### src/rtl/ultrasonic_pkg.sv
// Shared FSM state type, result saturation constant and round-robin search
// for the ultrasonic scan scheduler.
package ultrasonic_pkg;

   typedef enum logic [2:0] {
      S_IDLE,
      S_TRIG,
      S_WAIT_RISE,
      S_MEASURE,
      S_STORE,
      S_GUARD
   } state_t;

   // Sliced down to RES_W by the user; RES_W may be at most 32.
   localparam logic [31:0] RES_SAT = 32'hFFFF_FFFF;

   localparam int MAX_SENSORS = 8;

   // Lowest enabled index above cur, wrapping; from_start makes the search begin at 0.
   function automatic logic [2:0] rr_next(input logic [7:0] mask,
                                          input logic [2:0] cur,
                                          input int         n,
                                          input logic       from_start);
      logic [2:0] pick;
      logic       found;
      int         base;
      int         idx;
      pick  = cur;
      found = 1'b0;
      base  = from_start ? n - 1 : int'(cur);
      for (int k = 1; k <= MAX_SENSORS; k++) begin
         idx = (base + k) % n;
         if (!found && k <= n && mask[idx[2:0]]) begin
            pick  = idx[2:0];
            found = 1'b1;
         end
      end
      return pick;
   endfunction

endpackage

### src/rtl/ultrasonic_tick_gen.sv
// 1 us tick prescaler; restart forces the count back to zero so that each
// FSM interval begins on a fresh microsecond boundary.
module ultrasonic_tick_gen
#(
   parameter int CLK_FREQ_MHZ = 100
) (
   input  logic clk,
   input  logic ps_nrst,
   input  logic restart,
   output logic tick
);

   localparam int PW = (CLK_FREQ_MHZ > 1) ? $clog2(CLK_FREQ_MHZ) : 1;
   localparam logic [PW-1:0] LAST = PW'(CLK_FREQ_MHZ - 1);

   logic [PW-1:0] cnt;

   always_ff @(posedge clk) begin
      if (!ps_nrst || restart || tick) begin
         cnt <= '0;
      end else begin
         cnt <= cnt + PW'(1);
      end
   end

   assign tick = (cnt == LAST);

endmodule

### src/rtl/ultrasonic_scan_scheduler.sv
// Round-robin ultrasonic ranging: triggers one sensor at a time, times its echo
// in microseconds and keeps a per-sensor result. Define ULTRASONIC_AVG_EN to
// store a two-sample running average instead of the raw sample.
module ultrasonic_scan_scheduler
   import ultrasonic_pkg::*;
#(
   parameter int N_SENSORS    = 4,
   parameter int CLK_FREQ_MHZ = 100,
   parameter int TRIG_US      = 10,
   parameter int TIMEOUT_US   = 30000,
   parameter int GUARD_US     = 10000,
   parameter int RES_W        = 16
) (
   input  logic                         clk,
   input  logic                         ps_nrst,
   input  logic [N_SENSORS-1:0]         enable_mask,
   input  logic [N_SENSORS-1:0]         echo,
   output logic [N_SENSORS-1:0]         trig,
   input  logic [$clog2(N_SENSORS)-1:0] rd_sel,
   output logic [RES_W-1:0]             rd_data,
   output logic                         rd_timeout,
   output logic                         rd_valid,
   output logic [$clog2(N_SENSORS)-1:0] cur_sensor,
   output logic                         busy,
   output logic                         cycle_done
);

   localparam int SEL_W = $clog2(N_SENSORS);
   localparam int CNT_W = RES_W + 1;
   localparam logic [RES_W-1:0] RES_MAX      = RES_SAT[RES_W-1:0];
   localparam logic [CNT_W-1:0] TRIG_LAST    = CNT_W'(TRIG_US - 1);
   localparam logic [CNT_W-1:0] TIMEOUT_LAST = CNT_W'(TIMEOUT_US - 1);
   localparam logic [CNT_W-1:0] GUARD_LAST   = CNT_W'(GUARD_US - 1);

   state_t               state;
   state_t               state_nxt;
   logic [N_SENSORS-1:0] echo_s1;
   logic [N_SENSORS-1:0] echo_s2;
   logic [N_SENSORS-1:0] echo_s3;
   logic                 tick;
   logic                 restart;
   logic [CNT_W-1:0]     us_cnt;
   logic [SEL_W-1:0]     rr_pick;
   logic [SEL_W-1:0]     trig_sel;
   logic                 has_run;
   logic                 echo_rise;
   logic                 echo_fall;
   logic                 mask_cur;
   logic                 timed_out;
   logic [CNT_W-1:0]     meas_val;
   logic                 meas_to;
   logic [RES_W-1:0]     raw_val;
   logic [RES_W-1:0]     store_val;
   logic [RES_W-1:0]     res_mem [N_SENSORS];
   logic [N_SENSORS-1:0] to_mem;
   logic [N_SENSORS-1:0] valid_mem;
`ifdef ULTRASONIC_AVG_EN
   logic [RES_W:0]       avg_sum;
`endif

   ultrasonic_tick_gen #(
      .CLK_FREQ_MHZ (CLK_FREQ_MHZ)
   ) u_tick (
      .clk     (clk),
      .ps_nrst (ps_nrst),
      .restart (restart),
      .tick    (tick)
   );

   // Two-flop synchroniser plus one delayed copy for edge detection.
   always_ff @(posedge clk) begin
      if (!ps_nrst) begin
         echo_s1 <= '0;
         echo_s2 <= '0;
         echo_s3 <= '0;
      end else begin
         echo_s1 <= echo;
         echo_s2 <= echo_s1;
         echo_s3 <= echo_s2;
      end
   end

   assign echo_rise = echo_s2[cur_sensor] & ~echo_s3[cur_sensor];
   assign echo_fall = ~echo_s2[cur_sensor] & echo_s3[cur_sensor];
   assign mask_cur  = enable_mask[cur_sensor];
   assign timed_out = tick && (us_cnt == TIMEOUT_LAST);
   assign rr_pick   = SEL_W'(rr_next(8'(enable_mask), 3'(cur_sensor), N_SENSORS, !has_run));
   assign trig_sel  = (state == S_IDLE) ? rr_pick : cur_sensor;
   assign restart   = (state_nxt != state);
   assign busy      = (state != S_IDLE);

   always_ff @(posedge clk) begin
      if (!ps_nrst || restart) begin
         us_cnt <= '0;
      end else if (tick && us_cnt != '1) begin
         us_cnt <= us_cnt + CNT_W'(1);
      end
   end

   always_comb begin
      state_nxt  = state;
      cycle_done = 1'b0;
      unique case (state)
         S_IDLE: begin
            if (enable_mask != '0) begin
               state_nxt  = S_TRIG;
               cycle_done = ps_nrst && (rr_pick <= cur_sensor);
            end
         end
         S_TRIG: begin
            if (!mask_cur)                           state_nxt = S_GUARD;
            else if (tick && us_cnt == TRIG_LAST)    state_nxt = S_WAIT_RISE;
         end
         S_WAIT_RISE: begin
            if (!mask_cur)                           state_nxt = S_GUARD;
            else if (echo_rise)                      state_nxt = S_MEASURE;
            else if (timed_out)                      state_nxt = S_STORE;
         end
         S_MEASURE: begin
            if (!mask_cur)                           state_nxt = S_GUARD;
            else if (echo_fall || timed_out)         state_nxt = S_STORE;
         end
         S_STORE: begin
            state_nxt = S_GUARD;
         end
         S_GUARD: begin
            if (tick && us_cnt == GUARD_LAST)        state_nxt = S_IDLE;
         end
         default: begin
            state_nxt = S_IDLE;
         end
      endcase
   end

   // trig is registered from the next state so it rises and falls on state-change edges.
   always_ff @(posedge clk) begin
      if (!ps_nrst) begin
         state      <= S_IDLE;
         cur_sensor <= '0;
         has_run    <= 1'b0;
         trig       <= '0;
         meas_val   <= '0;
         meas_to    <= 1'b0;
      end else begin
         state <= state_nxt;
         trig  <= (state_nxt == S_TRIG) ? (N_SENSORS'(1) << trig_sel) : '0;
         if (state == S_IDLE && state_nxt == S_TRIG) begin
            cur_sensor <= rr_pick;
            has_run    <= 1'b1;
         end
         if (state == S_WAIT_RISE && state_nxt == S_STORE) begin
            meas_val <= '0;
            meas_to  <= 1'b1;
         end
         if (state == S_MEASURE && state_nxt == S_STORE) begin
            meas_val <= us_cnt;
            meas_to  <= ~echo_fall;
         end
      end
   end

   always_comb begin
      raw_val   = (meas_val > {1'b0, RES_MAX}) ? RES_MAX : meas_val[RES_W-1:0];
      store_val = raw_val;
`ifdef ULTRASONIC_AVG_EN
      avg_sum = {1'b0, res_mem[cur_sensor]} + {1'b0, raw_val};
      if (valid_mem[cur_sensor] && !to_mem[cur_sensor]) begin
         store_val = avg_sum[RES_W:1];
      end
`endif
      if (meas_to) begin
         store_val = RES_MAX;
      end
   end

   always_ff @(posedge clk) begin
      if (!ps_nrst) begin
         for (int i = 0; i < N_SENSORS; i++) begin
            res_mem[i] <= '0;
         end
         to_mem    <= '0;
         valid_mem <= '0;
      end else if (state == S_STORE) begin
         res_mem[cur_sensor]   <= store_val;
         to_mem[cur_sensor]    <= meas_to;
         valid_mem[cur_sensor] <= 1'b1;
      end
   end

   // Out-of-range indices (non power-of-two sensor counts) read as empty.
   always_ff @(posedge clk) begin
      if (!ps_nrst) begin
         rd_data    <= '0;
         rd_timeout <= 1'b0;
         rd_valid   <= 1'b0;
      end else if (int'(rd_sel) < N_SENSORS) begin
         rd_data    <= res_mem[rd_sel];
         rd_timeout <= to_mem[rd_sel];
         rd_valid   <= valid_mem[rd_sel];
      end else begin
         rd_data    <= '0;
         rd_timeout <= 1'b0;
         rd_valid   <= 1'b0;
      end
   end

endmodule

### config.mk
export PLATFORM = ihp-sg13g2
export DESIGN_NAME = ultrasonic_scan_scheduler
export DESIGN_NICKNAME = d
export VERILOG_FILES = /design/src/rtl/ultrasonic_pkg.sv /design/src/rtl/ultrasonic_tick_gen.sv /design/src/rtl/ultrasonic_scan_scheduler.sv
export SDC_FILE = /design/constraint.sdc
export NUM_CORES = 1
export LEC_CHECK = 0
export ABC_AREA = 1
export BUFFER_PORTS_ARGS = -buffer_cell sg13g2_buf_2
export CELL_PAD_IN_SITES_DETAIL_PLACEMENT = 0
export CELL_PAD_IN_SITES_GLOBAL_PLACEMENT = 1
export CORE_AREA = 20 20 187 190
export CTS_BUF_LIST = sg13g2_buf_8 sg13g2_buf_16
export DETAILED_ROUTE_END_ITERATION = 16
export DIE_AREA = 0 0 207 210
export PLACE_DENSITY_LB_ADDON = 0.1
export SKIP_LAST_GASP = 1
export SLEW_MARGIN = 20
export SYNTH_ARGS = -nofsm -noshare
export SYNTH_HDL_FRONTEND = slang
export SYNTH_HIERARCHICAL = 1
export SYNTH_SLANG_ARGS = --single-unit
### constraint.sdc
create_clock -name clk -period 5 [get_ports clk]
set_input_delay 1 -clock clk [delete_from_list [all_inputs] [get_ports clk]]
set_output_delay 1 -clock clk [all_outputs]
set_load 0.01 [all_outputs]
## Word-level counts from Yosys, hierarchy flattened

Memories as Yosys holds them, arrays and structs flattened. A register that Yosys moved wholly into a read port is not among the register bits.
Cells that the tools add are included.

- $add $sub $neg: 6
- Reductions and logical operators: 30
- Eq/ne operators: 13
- Bitwise operators: 10
- Muxes and demuxes: 55
- Magnitude comparators: 9
- $mul: 0
- Div/mod/pow operators: 0
- Shifts and indexed selects: 1

Operators with widths:

| cell | count |
|---|---|
| 2-to-1 mux 16 bit | 3 |
| 2-to-1 mux 17 bit | 2 |
| 2-to-1 mux 3 bit | 9 |
| 2-to-1 mux 1 bit | 22 |
| one-hot mux 3 bit (6 select lines) | 1 |
| adder 17 x 1 -> 17 bit, second input constant | 1 |
| equality test 17 x 14 -> 1 bit, second input constant | 1 |
| equality test 17 x 15 -> 1 bit, second input constant | 1 |
| equality test 17 x 4 -> 1 bit, second input constant | 1 |
| > comparator 17 x 16 -> 1 bit, second input constant | 1 |
| inequality test 17 bit, second input constant | 1 |
| less-than comparator 3 x 4 -> 1 bit, second input constant | 4 |
| OR reduction 16 bit | 1 |
| 2-to-1 mux 2 bit | 7 |
| binary-select mux 1 bit (select 3 bit) | 4 |
| logical AND 1 bit | 12 |
| binary-select mux 1 bit (select 2 bit) | 5 |
| equality test 3 bit, second input constant | 3 |
| OR reduction 2 bit | 4 |
| adder 7 x 1 -> 7 bit, second input constant | 1 |
| equality test 7 bit, second input constant | 1 |
| equality test 3 x 1 -> 1 bit, second input constant | 2 |
| equality test 3 x 2 -> 1 bit, second input constant | 2 |
| less-than comparator 2 x 3 -> 1 bit, second input constant | 2 |
| other kinds (19) | 33 |

- Memory bits (writable): 64
- ROM bits: 0
- Input port bits: 12
- Latch bits: 0
- Register bits after elaboration: 74
- Memories kept: 1
- Output and inout port bits: 26
- Word-level logic and storage cells: 140

Memories:

| name | words | bits a word | read ports | clocked after memory_dff | wr ports | line | source |
|---|---|---|---|---|---|---|---|
| res_mem | 4 | 16 | 1 | 1 | 4 | ultrasonic_scan_scheduler.sv:54 | `logic [RES_W-1:0] res_mem [N_SENSORS];` |

## Longest topological paths before layout

Gate-level depths: netlist of run 1.

- Word-level depth: 20
- Mapped depth: 21
- Depth with buffers taken out: 21

## Hierarchy

Netlist of run 1, hierarchy kept.

By module, submodules not included:

| module | cells each | seq. area each (um2) | instances | area an instance (um2) |
|---|---|---|---|---|
| ultrasonic_scan_scheduler | 908 | 7201.4 | 1 | 13673.2 |
| ultrasonic_tick_gen | 37 | 342.9 | 1 | 613.3 |

## Least setup slack after synthesis of run 1

OpenSTA, ideal clock, no wires.

- Path kind: input -> output
- From: input enable_mask[2]
- To: output cycle_done
- Slack: 2.171 ns
- Cell stages on the path: 13
- Arrival: 1.829 ns
- Path buffers: 0
- Data required time: 4.000 ns
- Path through: inv_1 nand2_1 o21ai_1 inv_1 nand2_1 nand2_1 nor2_1 nand2_1 nand2_1 nand3_1 o21ai_1 a21oi_1 nor2_1

- Cells in the longest elaborated chain, start to end: 16
- Elaborated cells between the ends (all ways): 26
- Classes of those cells: 1 x order compare; 17 x mux; 8 x reduce/logical

Ends and longest elaborated chain:

| what | line | source |
|---|---|---|
| from (decl) | ultrasonic_scan_scheduler.sv:16 | `input logic [N_SENSORS-1:0] enable_mask,` |
| binary-select mux 1 bit (select 3 bit) | ultrasonic_pkg.sv:33 | `if (!found && k <= n && mask[idx[2:0]]) begin` |
| 2-to-1 mux 1 bit (implied by the code) | ultrasonic_pkg.sv:33 |  |
| 2-to-1 mux 1 bit | ultrasonic_pkg.sv:33 |  |
| logical NOT 1 bit | ultrasonic_pkg.sv:33 |  |
| logical AND 1 bit | ultrasonic_pkg.sv:33 |  |
| 2-to-1 mux 1 bit | ultrasonic_pkg.sv:33 |  |
| logical NOT 1 bit | ultrasonic_pkg.sv:33 |  |
| logical AND 1 bit | ultrasonic_pkg.sv:33 |  |
| 2-to-1 mux 1 bit | ultrasonic_pkg.sv:33 |  |
| logical NOT 1 bit | ultrasonic_pkg.sv:33 |  |
| logical AND 1 bit | ultrasonic_pkg.sv:33 |  |
| 2-to-1 mux 2 bit | ultrasonic_pkg.sv:33 |  |
| less-or-equal comparator 2 bit | ultrasonic_scan_scheduler.sv:107 | `cycle_done = ps_nrst && (rr_pick <= cur_sensor);` |
| logical AND 1 bit | ultrasonic_scan_scheduler.sv:107 |  |
| 2-to-1 mux 1 bit * | ultrasonic_scan_scheduler.sv:105 | `if (enable_mask != '0) begin` |
| 2-to-1 mux 1 bit * | ultrasonic_scan_scheduler.sv:103 | `unique case (state)` |
| to (decl) | ultrasonic_scan_scheduler.sv:25 | `output logic cycle_done` |

Mark *: on every way between the ends. The rest lies on a longest branch, timed or not. The select of a mux whose other input is x is not followed.

## Final worst setup path of run 1

Same ends and word-level chain as after synthesis.

==> results.txt, run 1 <==
Status - finished with violations
Failing checks - max-fanout violations
Vias - 6178
Post-synthesis cell count - 945
P_sw - 0.778 mW
Cell area after synthesis - 0.0143 mm2
Post-route antenna net violation count - 0
Dpl hpwl - 18000 um
Clock Skew - 11.8 ps
Die height - 210 um
GR Util All Layers - 0.0749
Sequential area share after synthesis - 0.528
Fin nets - 1202
Slowest CP cell - nand3_1
Clk pwr share - 0.376
Share of Yosys cell area claimed by the top area cell type - 0.528
Final setup viols - 0
Critical path fanouts, max - 4
Initial Utilization - 0.516
Tap cell count - 0
Drt via density - 5.17
DRT iter0 DRCs - 192
Worst path cell trace - buf_2 -> inv_1 -> nand2_1 -> o21ai_1 -> inv_1 -> nand2_1 -> nand2_1 -> nor2_1 -> nand2_1 -> nand2_1 -> nand3_1 -> o21ai_1 -> a21oi_1 -> nor2_1 -> buf_2
Synth unique cells - 29
Finished Core Util - 0.619
Die extent in x - 207 um
Synth-to-layout area growth - 20.0%
Num CTS Buffers - 49
CTS root buffer - buf_8
Hold buffer count at cts - 0
Diodes inserted - 0
First-pass GRT wire length - 38600 um
Synthesis warning total - 4
Maximum vdd drop - 9.39 mV
CP startpoint kind - input port
Max-fanout violation count - 1
LEAKAGE - 745 nW
Worst Hold Class - register to register
Final wirelength - 23400 um
Syn Area/Cell - 15.1 um2
Power share of the combinational group - 0.136
DRC - 0
CTS tree - built
Pwr dens - 212 mW/mm2
P_int - 2.85 mW
PortBufs - 37
Max-capacitance violation count - 0
Multi-input logic area - 0.00556 mm2
Fin. max-slew vios - 0
WS Path Type - input port to output port
Crit path DAT - 2140 ps
Worst path top cell family by delay - simple AND/OR/NAND/NOR gates
RSZ-0062 raised after global routing - false
H-Tree Depth - 5
Gpl congestion - 0.462
Sequential Power Share - 0.488
Clock sink total - 154
Final Critical Period - 3140 ps
Final period util - 0.627
Req. time, crit path - 4000 ps
# fillers - 1472
Net switching fraction of the power - 0.214
Postcts setup bufs - 0
Setup TNS - 0 ps
Hold Violations, Final - 0
Storage cell area - 0.00754 mm2
Relative slew slack - 0.868
Proportion of layout cells with a drive suffix above 1 - 0.104
Clk Latency, worst-skew pair - 370 ps
Vias in the first global route - 6556
Largest net degree at the start of global routing - 17
Critical path's most frequent cell - nand2_1
Clock transition at path regs - 20 ps
Core Footprint - 0.0277 mm2
Initial antenna violation count - 0
Buffers and inverters on the worst path - 4
FP Rows - 44
Worst Max-Slew Pin Slew - 331 ps
Final setup margin - 1860 ps
Clk buf depth - 3
Global route overflow - 0
Pre-CTS setup slack - 1900 ps
Setup crit end kind - output port
Pre-antenna DRT Iters - 5
Top cells by area, synth - dfrbpq_1 (53%), nand2_1 (8.9%), o21ai_1 (6.2%), a21oi_1 (6.0%), inv_1 (4.2%)
Power, Total - 3.63 mW
Fmax - 0.319 GHz
Wirelength per Cell - 19.6 um
Leading area contributor after synthesis - dfrbpq_1
Die footprint - 0.0435 mm2
CTS-repair resized insts - 0
Critical path's largest stage delay - 130 ps
Io pins - 38
Yosys reg bits - 154
==> flip-flops by register name (all words and copies together) (netlist names) <==
register and cells:
cur_sensor 2, echo_s1 4, echo_s2 4, echo_s3 4, has_run 1, meas_to 1, meas_val 17, rd_data 16
rd_timeout 1, rd_valid 1, res_mem 64, state 3, to_mem 4, trig 4, u_tick/cnt 7, us_cnt 17
valid_mem 4
==> through the flow <==
step	hold slack [ps]	cells	instance area [um2]
6_report	253	1194	17100
2_1_floorplan	241	1097	15400
5_1_grt	270	1194	17100
3_5_place_dp	248	1139	15600
4_1_cts	256	1194	17100
3_3_place_gp	244	1139	15600
==> cell families (layout without fill, tap and decap cells) <==
group	count (synthesis)	count (layout)	share of synthesized area
simple gates	394	394	0.227
compound gates	202	202	0.132
buf+inv	167	264	0.0817
flops	154	154	0.528
mux	16	16	0.0203
xor+xnor	10	10	0.0102
other cells	2	154	0.00102
==> metal layers <==
metal / part of all wire / global-route usage / vias to the layer above / routed length (um)
Metal4: 0.015 / 0 / 0 / 358
Metal5: 0 / 0 / - / 0
Metal3: 0.43 / 0.121 / 65 / 10100
Metal2: 0.55 / 0.185 / 2618 / 12900
Metal1: - / - / 3495 / -
==> worst min-delay path, stage by stage, from the launching register on <==
cell and delay (ps):
dfrbpq_1 160, nand2_1 30, inv_1 20
==> layout by cell type, fill, tap and decap left out, types with 35 or more instances in the layout <==
cell type,instances
nand2_1,175
dfrbpq_1,154
tiehi,154
inv_1,117
o21ai_1,97
a21oi_1,94
nor2_1,78
buf_1,56
buf_2,37
nand3_1,35
==> worst paths after layout <==
check	slack [ps]	to	start	cells past startpoint
worst max-delay path	1860	cycle_done	enable_mask[2]	15
worst min-delay path	250	echo_s2[2]	echo_s1[2]	2
worst max register to register	2570	meas_val[7]	u_tick/cnt[0]	18
worst min register to register	250	echo_s2[2]	echo_s1[2]	2
==> cell usage after synthesis <==
cell,n
nor3_2,5
inv_2,5
nand4_1,20
nand2_2,7
nand2b_2,1
nor2b_2,2
nand2b_1,18
o21ai_1,97
dfrbpq_1,154
buf_1,32
mux2_1,16
xnor2_1,9
buf_4,9
buf_2,5
nor2_2,10
a21oi_2,8
a21oi_1,94
nor2b_1,27
inv_1,111
nor2_1,78
buf_8,5
nand3b_1,3
nor3_1,13
nand3_1,35
xor2_1,1
nand2_1,175
a21o_1,1
tiehi,2
a22oi_1,2
==> final cells by class <==
class / instances / share of cell area
Timing Repair Buffer: 93 / 0.0433
Tie cell: 154 / 0.0652
Inverter: 116 / 0.0374
Clock inverter: 6 / 0.00191
Multi-Input combinational cell: 622 / 0.324
Sequential cell: 154 / 0.440
Clock buffer: 49 / 0.0877
==> power by group through the flow <==
stage          Combinational (mW)  Sequential [mW]  Clock [mW]
5_1_grt                     0.564             1.78        1.44
4_1_cts                     0.498             1.77        1.38
3_5_place_dp                0.496             1.79           0
3_3_place_gp                0.494             1.79           0
2_1_floorplan               0.378             1.78           0
6_report                    0.495             1.77        1.36
No activity file was read; power rests on OpenSTA's default activity.
==> run 2: changes to the inputs <==
--- a/config.mk
+++ b/config.mk
@@ -9,10 +9,10 @@
 export BUFFER_PORTS_ARGS = -buffer_cell sg13g2_buf_2
 export CELL_PAD_IN_SITES_DETAIL_PLACEMENT = 0
 export CELL_PAD_IN_SITES_GLOBAL_PLACEMENT = 1
-export CORE_AREA = 20 20 187 190
+export CORE_AREA = 20 20 202 205
 export CTS_BUF_LIST = sg13g2_buf_8 sg13g2_buf_16
 export DETAILED_ROUTE_END_ITERATION = 16
-export DIE_AREA = 0 0 207 210
+export DIE_AREA = 0 0 222 225
 export PLACE_DENSITY_LB_ADDON = 0.1
 export SKIP_LAST_GASP = 1
 export SLEW_MARGIN = 20
==> constraint.sdc (replaced) <==
create_clock -name clk -period 2.7 [get_ports clk]
set_input_delay 0.54 -clock clk [delete_from_list [all_inputs] [get_ports clk]]
set_output_delay 0.54 -clock clk [all_outputs]
set_load 0.01 [all_outputs]
==> results.txt, run 2 (same netlist as run 1, synthesis figures left out) <==
Num CTS Buffers - 49 (unchanged)
Hold wc startpoint - echo_s1[3]
Worst Max-Slew Pin Slew - 547 ps (+216 ps)
Max-fanout violation count - 1 (unchanged)
Critical path's largest stage delay - 220 ps (+90 ps)
Clock Skew - 13.7 ps (+1.97 ps)
Dpl hpwl - 18300 um (+1.5%)
GR Metal2 Demand/Resource - 0.158 (-0.0271)
Clk buf depth - 3 (unchanged)
Final wirelength - 24000 um (+2.6%)
Drt via density - 5.16 (-0.36%)
Tap cell count - 0 (unchanged)
Vias in the first global route - 6567 (+0.17%)
Fin. max-slew vios - 0 (unchanged)
Fin nets - 1205 (+0.25%)
Hold slack - 254 ps (+0.852 ps)
Wire length on Metal3 - 11000 um (+8.0%)
Non-Filler Instances - 1197 (+0.25%)
Final setup margin - 257 ps (-1610 ps)
Worst path top cell family by delay - simple AND/OR/NAND/NOR gates
Global route overflow - 0 (unchanged)
DRT iter0 DRCs - 245 (+28%)
Metal4 Use GR - 0 (unchanged)
Flop2flop setup slack - 500 ps (-2070 ps)
Multi-input logic area - 0.00557 mm2 (+0.20%)
Grt Metal3 use - 0.112 (-0.00839)
CP startpoint kind - register
Maximum vdd drop - 7.57 mV (-19%)
FP Rows - 48 (+9.1%)
Worst Hold Class - register to register
Wirelength per Cell - 20.1 um (+2.3%)
Hold buffer count at cts - 0 (unchanged)
Storage cell area - 0.00754 mm2 (unchanged)
Biggest register - res_mem
Fmax - 0.409 GHz
Clock transition at path regs - 30 ps (about the same)
Worst path cell trace - inv_2 -> nand2_2 -> buf_2 -> o21ai_1 -> inv_1 -> nand2_1 -> nand2_1 -> nor2_1 -> nand2_1 -> nand2_1 -> nand3_1 -> o21ai_1 -> a21oi_1 -> nor2_1 -> buf_2
Synth-to-layout area growth - 20.3%
Final Critical Period - 2440 ps
LEAKAGE - 1050 nW (+41%)
Buffers and inverters on the worst path - 4 (unchanged)
R2r startpoint - u_tick/cnt[0]
RSZ-0062 raised after global routing - false
Final period util - 0.905
Io pins - 38 (unchanged)
Clock sink total - 154 (unchanged)
Max-capacitance violation count - 0 (unchanged)
Metal2 Wirelength - 13000 um (+0.20%)
Die extent in x - 222 um (+7.2%)
DRC - 0 (unchanged)
Pwr dens - 393 mW/mm2 (+86%)
Most common cell after layout, fill and taps aside - nand2_1
GR Util All Layers - 0.0666 (-0.00834)
Commonest non-fill, non-tap cells in the layout - nand2_1 (174), dfrbpq_1 (154), tiehi (154)
Status - finished with violations
PortBufs - 37 (unchanged)
Core Footprint - 0.0329 mm2 (+19%)
Proportion of layout cells with a drive suffix above 1 - 0.108 (+0.00392)
Post-route antenna net violation count - 0 (unchanged)
CTS root buffer - buf_8
Crit path DAT - 1900 ps (-240 ps)
Vias - 6171 (-0.11%)
Critical path fanouts, max - 8 (+4)
First-pass GRT wire length - 39700 um (+2.9%)
Hold Violations, Final - 0 (unchanged)
Diodes inserted - 0 (unchanged)
Max FFs per register - 64 (unchanged)
Clk Latency, worst-skew pair - 380 ps (about the same)
Initial Utilization - 0.434 (-0.0817)
Die height - 225 um (+7.1%)
Placed cells - 1142 (+0.26%)
Pre-antenna DRT Iters - 4 (-1)
Relative slew slack - 0.782 (-0.0861)
Setup crit end kind - output port
Req. time, crit path - 2160 ps (-1840 ps)
Critical path's most frequent cell - nand2_1
Setup TNS - 0 ps (unchanged)
# fillers - 1951 (+33%)
Failing checks - max-fanout violations
WS Path Type - register to output port
Pre-CTS setup slack - 488 ps (-1420 ps)
Die footprint - 0.0500 mm2 (+15%)
Worst Setup SP - cur_sensor[0]
Slowest CP cell - dfrbpq_1
Gpl congestion - 0.461 (-0.32%)
H-Tree Depth - 5 (unchanged)
Largest net degree at the start of global routing - 17 (unchanged)
Initial antenna violation count - 0 (unchanged)
CTS tree - built
Final setup viols - 0 (unchanged)
Top flop regs - res_mem (64), meas_val (17), us_cnt (17)
Metal4 wire length - 135 um (-62%)
GRT Max-Usage Layer - Metal2
## run 2: through the flow
step / area (um2) / utilization / power [mW]
floorplan: 15400 / - / 4.00
global placement: 15600 / 0.475 / 4.24
detailed placement: 15600 / 0.475 / 4.23
CTS: 17200 / 0.521 / 6.80
global route: 17200 / 0.522 / 7.05
finish: 17200 / 0.522 / 6.76
## run 2: cell type report
cell class              count  area share
flip-flops and latches    154       0.439
multi-input cells         622       0.324
tie cells                 154      0.0651
clock inverters             6     0.00190
clock buffers              49      0.0875
inverters                 116      0.0373
repair buffers             96      0.0448
## run 2: power breakdown
part	internal (mW)	total [mW]	switching, mW
registers	3.23	3.28	0.0492
clock network	1.76	2.55	0.790
logic	0.293	0.924	0.632
## run 2: timing repair
item	CTS	global route
setup buffers	0	0
hold endpoints to repair	0	0
endpoints found under the setup margin	0	1
gates resized for setup	0	3
## run 2: worst reg2reg max path: cells and delay by family, from the launching register on
kind	cells	stage delay, ps
buffers and inverters	3	410
AND/OR/NAND/NOR	14	1380
AO/OA/AOI/OAI	1	80
flip-flops	1	200
## run 2: worst paths after layout
check / to / cells past startpoint
worst max-delay path: cycle_done / 15
worst min register to register: echo_s2[3] / 2
worst min-delay path: echo_s2[3] / 2
worst max register to register: meas_val[8] / 18
## run 2: layer usage
metal | vias to the layer above | part of all wire
Metal1 | 3510 | -
Metal2 | 2619 | 0.54
Metal3 | 42 | 0.46
Metal4 | 0 | 0.0056
Metal5 | - | 0
==> run 3: changes to the inputs <==
--- a/config.mk
+++ b/config.mk
@@ -5,14 +5,13 @@
 export SDC_FILE = /design/constraint.sdc
 export NUM_CORES = 1
 export LEC_CHECK = 0
-export ABC_AREA = 1
 export BUFFER_PORTS_ARGS = -buffer_cell sg13g2_buf_2
 export CELL_PAD_IN_SITES_DETAIL_PLACEMENT = 0
 export CELL_PAD_IN_SITES_GLOBAL_PLACEMENT = 1
-export CORE_AREA = 20 20 202 205
+export CORE_AREA = 20 20 199 202
 export CTS_BUF_LIST = sg13g2_buf_8 sg13g2_buf_16
 export DETAILED_ROUTE_END_ITERATION = 16
-export DIE_AREA = 0 0 222 225
+export DIE_AREA = 0 0 219 222
 export PLACE_DENSITY_LB_ADDON = 0.1
 export SKIP_LAST_GASP = 1
 export SLEW_MARGIN = 20
==> results.txt, run 3 <==
Status - finished with violations
Failing checks - max-fanout violations
Proportion of layout cells with a drive suffix above 1 - 0.101 (-0.00709)
Crit path DAT - 1960 ps (+60 ps)
CTS tree - built
Final setup viols - 0 (unchanged)
Clk buf depth - 3 (unchanged)
Fin. max-slew vios - 0 (unchanged)
Finished Core Util - 0.535 (+0.0130)
GR Util All Layers - 0.0653 (-0.00123)
Synth-to-layout area growth - 20.1% (about the same)
Setup TNS - 0 ps (unchanged)
Clock Skew - 4.57 ps (-9.18 ps)
Slowest CP cell - dfrbpq_1
Critical path fanouts, max - 8 (unchanged)
Clock transition at path regs - 20 ps (about the same)
Sequential area share after synthesis - 0.534 (+0.00617)
Final period util - 0.926 (+0.0212)
H-Tree Depth - 5 (unchanged)
Clock sink total - 154 (unchanged)
FP Rows - 47 (-2.1%)
RSZ-0062 raised after global routing - false
Max FFs per register - 64 (unchanged)
DRC - 0 (unchanged)
Biggest register - res_mem
Diodes inserted - 0 (unchanged)
Global route overflow - 0 (unchanged)
Worst path top cell family by delay - compound AO/OA/AOI/OAI gates
Tap cell count - 0 (unchanged)
Vias in the first global route - 6050 (-7.9%)
Top FF cell, synth - dfrbpq_1
Max-fanout violation count - 1 (unchanged)
Post-route antenna net violation count - 0 (unchanged)
Fin nets - 1041 (-14%)
Maximum vdd drop - 7.01 mV (-7.4%)
Worst Hold Class - register to register
Largest net degree at the start of global routing - 17 (unchanged)
Post-synthesis cell count - 785 (-17%)
Worst Max-Slew Pin Slew - 455 ps (-91.6 ps)
Top flop regs - res_mem (64), meas_val (17), us_cnt (17)
Fmax - 0.400 GHz (-2.3%)
Synth unique cells - 39 (+34%)
Hold Violations, Final - 0 (unchanged)
Worst path cell trace - buf_1 -> mux2_2 -> o21ai_1 -> a21oi_1 -> o21ai_1 -> a221oi_1 -> a221oi_1 -> nor3_1 -> buf_2
Initial Utilization - 0.445 (+0.0112)
DRT iter0 DRCs - 209 (-15%)
Die height - 222 um (-1.3%)
Top cells by area, synth - dfrbpq_1 (53%), and2_1 (9.3%), mux4_1 (5.4%), nor2_1 (5.2%), a21oi_1 (4.3%)
LEAKAGE - 1010 nW (-3.8%)
Core Footprint - 0.0317 mm2 (-3.6%)
CTS-repair resized insts - 0 (unchanged)
Critical path's largest stage delay - 280 ps (+60 ps)
Share of Yosys cell area claimed by the top area cell type - 0.534 (+0.00617)
Die footprint - 0.0486 mm2 (-2.7%)
Commonest non-fill, non-tap cells in the layout - dfrbpq_1 (154), tiehi (154), and2_1 (145)
Relative slew slack - 0.818 (+0.0365)
Wirelength per Cell - 22.2 um (+10%)
Vias - 5704 (-7.6%)
PortBufs - 37 (unchanged)
Initial antenna violation count - 0 (unchanged)
Die extent in x - 219 um (-1.4%)
Buffers and inverters on the worst path - 2 (-2)
Setup crit end kind - output port
Syn Area/Cell - 18.0 um2 (+19%)
Gpl congestion - 0.467 (+1.4%)
Hold buffer count at cts - 0 (unchanged)
Num CTS Buffers - 49 (unchanged)
Leading area contributor after synthesis - dfrbpq_1
WS Path Type - register to output port
Synthesis warning total - 4 (unchanged)
Commonest cells in the netlist - dfrbpq_1 (154), and2_1 (145), nor2_1 (102), a21oi_1 (67), buf_1 (40)
Io pins - 38 (unchanged)
Yosys reg bits - 154 (unchanged)
Dpl hpwl - 17200 um (-5.8%)
Drt via density - 5.52 (+7.1%)
Max-capacitance violation count - 0 (unchanged)
Pre-antenna DRT Iters - 6 (+2)
Most frequent cell after synthesis - dfrbpq_1
Clk Latency, worst-skew pair - 370 ps (about the same)
Postcts setup bufs - 0 (unchanged)
Req. time, crit path - 2160 ps (about the same)
Final Critical Period - 2500 ps (+57.3 ps)
Cell area after synthesis - 0.0141 mm2 (-1.2%)
First-pass GRT wire length - 37600 um (-5.1%)
CP startpoint kind - register
Final wirelength - 22900 um (-4.6%)
CTS root buffer - buf_8
Pwr dens - 374 mW/mm2 (-5.0%)
-- run 3: changes by cell type after synthesis, sizes merged, moves of 21 or more --
cell   previous run  this run
inv             116        18
a21oi           102        67
nand2           182        36
and2              0       146
nand3            35        14
o21ai            97        39
-- run 3: per-stage QoR --
stage | hold slack [ps] | std cells | setup slack [ps] | cell area, um2 | total power [mW]
after floorplan | 249 | 937 | 705 | 15200 | 3.72
after global placement | 253 | 978 | 522 | 15400 | 3.83
after detailed placement | 252 | 978 | 461 | 15400 | 3.84
after CTS | 263 | 1033 | 194 | 17000 | 6.38
after global routing | 279 | 1033 | 8.70 | 17000 | 6.56
final | 260 | 1033 | 200 | 17000 | 6.34
-- run 3: layout make-up --
cell class	count	area, um2
multi-input cells	554	5890
inverters	18	99.8
tie cells	154	1120
clock inverters	6	32.7
repair buffers	98	780
clock buffers	49	1500
fillers	1773	14800
flip-flops and latches	154	7540
-- run 3: worst reg2reg max path, stage delays in order (launching register included) --
cell and delay, ps:
dfrbpq_1 230, nor2b_1 150, nand3_1 120, nor2_1 140
nand2b_1 140, nor4_2 240, nand4_1 210, nand2b_2 60
nand4_1 230, nand2b_1 240, buf_1 220, mux2_2 180
-- run 3: final timing paths --
check | start | end | slack, ps | depth (start not counted)
hold / removal | echo_s1[3] | echo_s2[3] | 260 | 1
setup reg to reg | u_tick/cnt[5] | meas_val[5] | 420 | 11
hold reg to reg | echo_s1[3] | echo_s2[3] | 260 | 1
setup / recovery | cur_sensor[0] | cycle_done | 200 | 9
-- run 3: logic make-up after synthesis --
kind of cell / Yosys count / synth area share
simple gates: 374 / 0.232
mux: 46 / 0.0887
flops: 154 / 0.534
xor+xnor: 16 / 0.0164
compound gates: 118 / 0.0794
other cells: 2 / 0.00103
buf+inv: 75 / 0.0478
-- run 3: metal layers --
layer	vias up	wire [um]	track usage
Metal5	-	8	0
Metal4	2	291	0.00101
Metal3	69	10100	0.103
Metal2	2514	12500	0.164
Metal1	3119	-	-
-- run 3: where the power goes --
part,internal [mW],switching (mW)
combinational,0.237,0.311
clock,1.76,0.763
sequential,3.22,0.0423
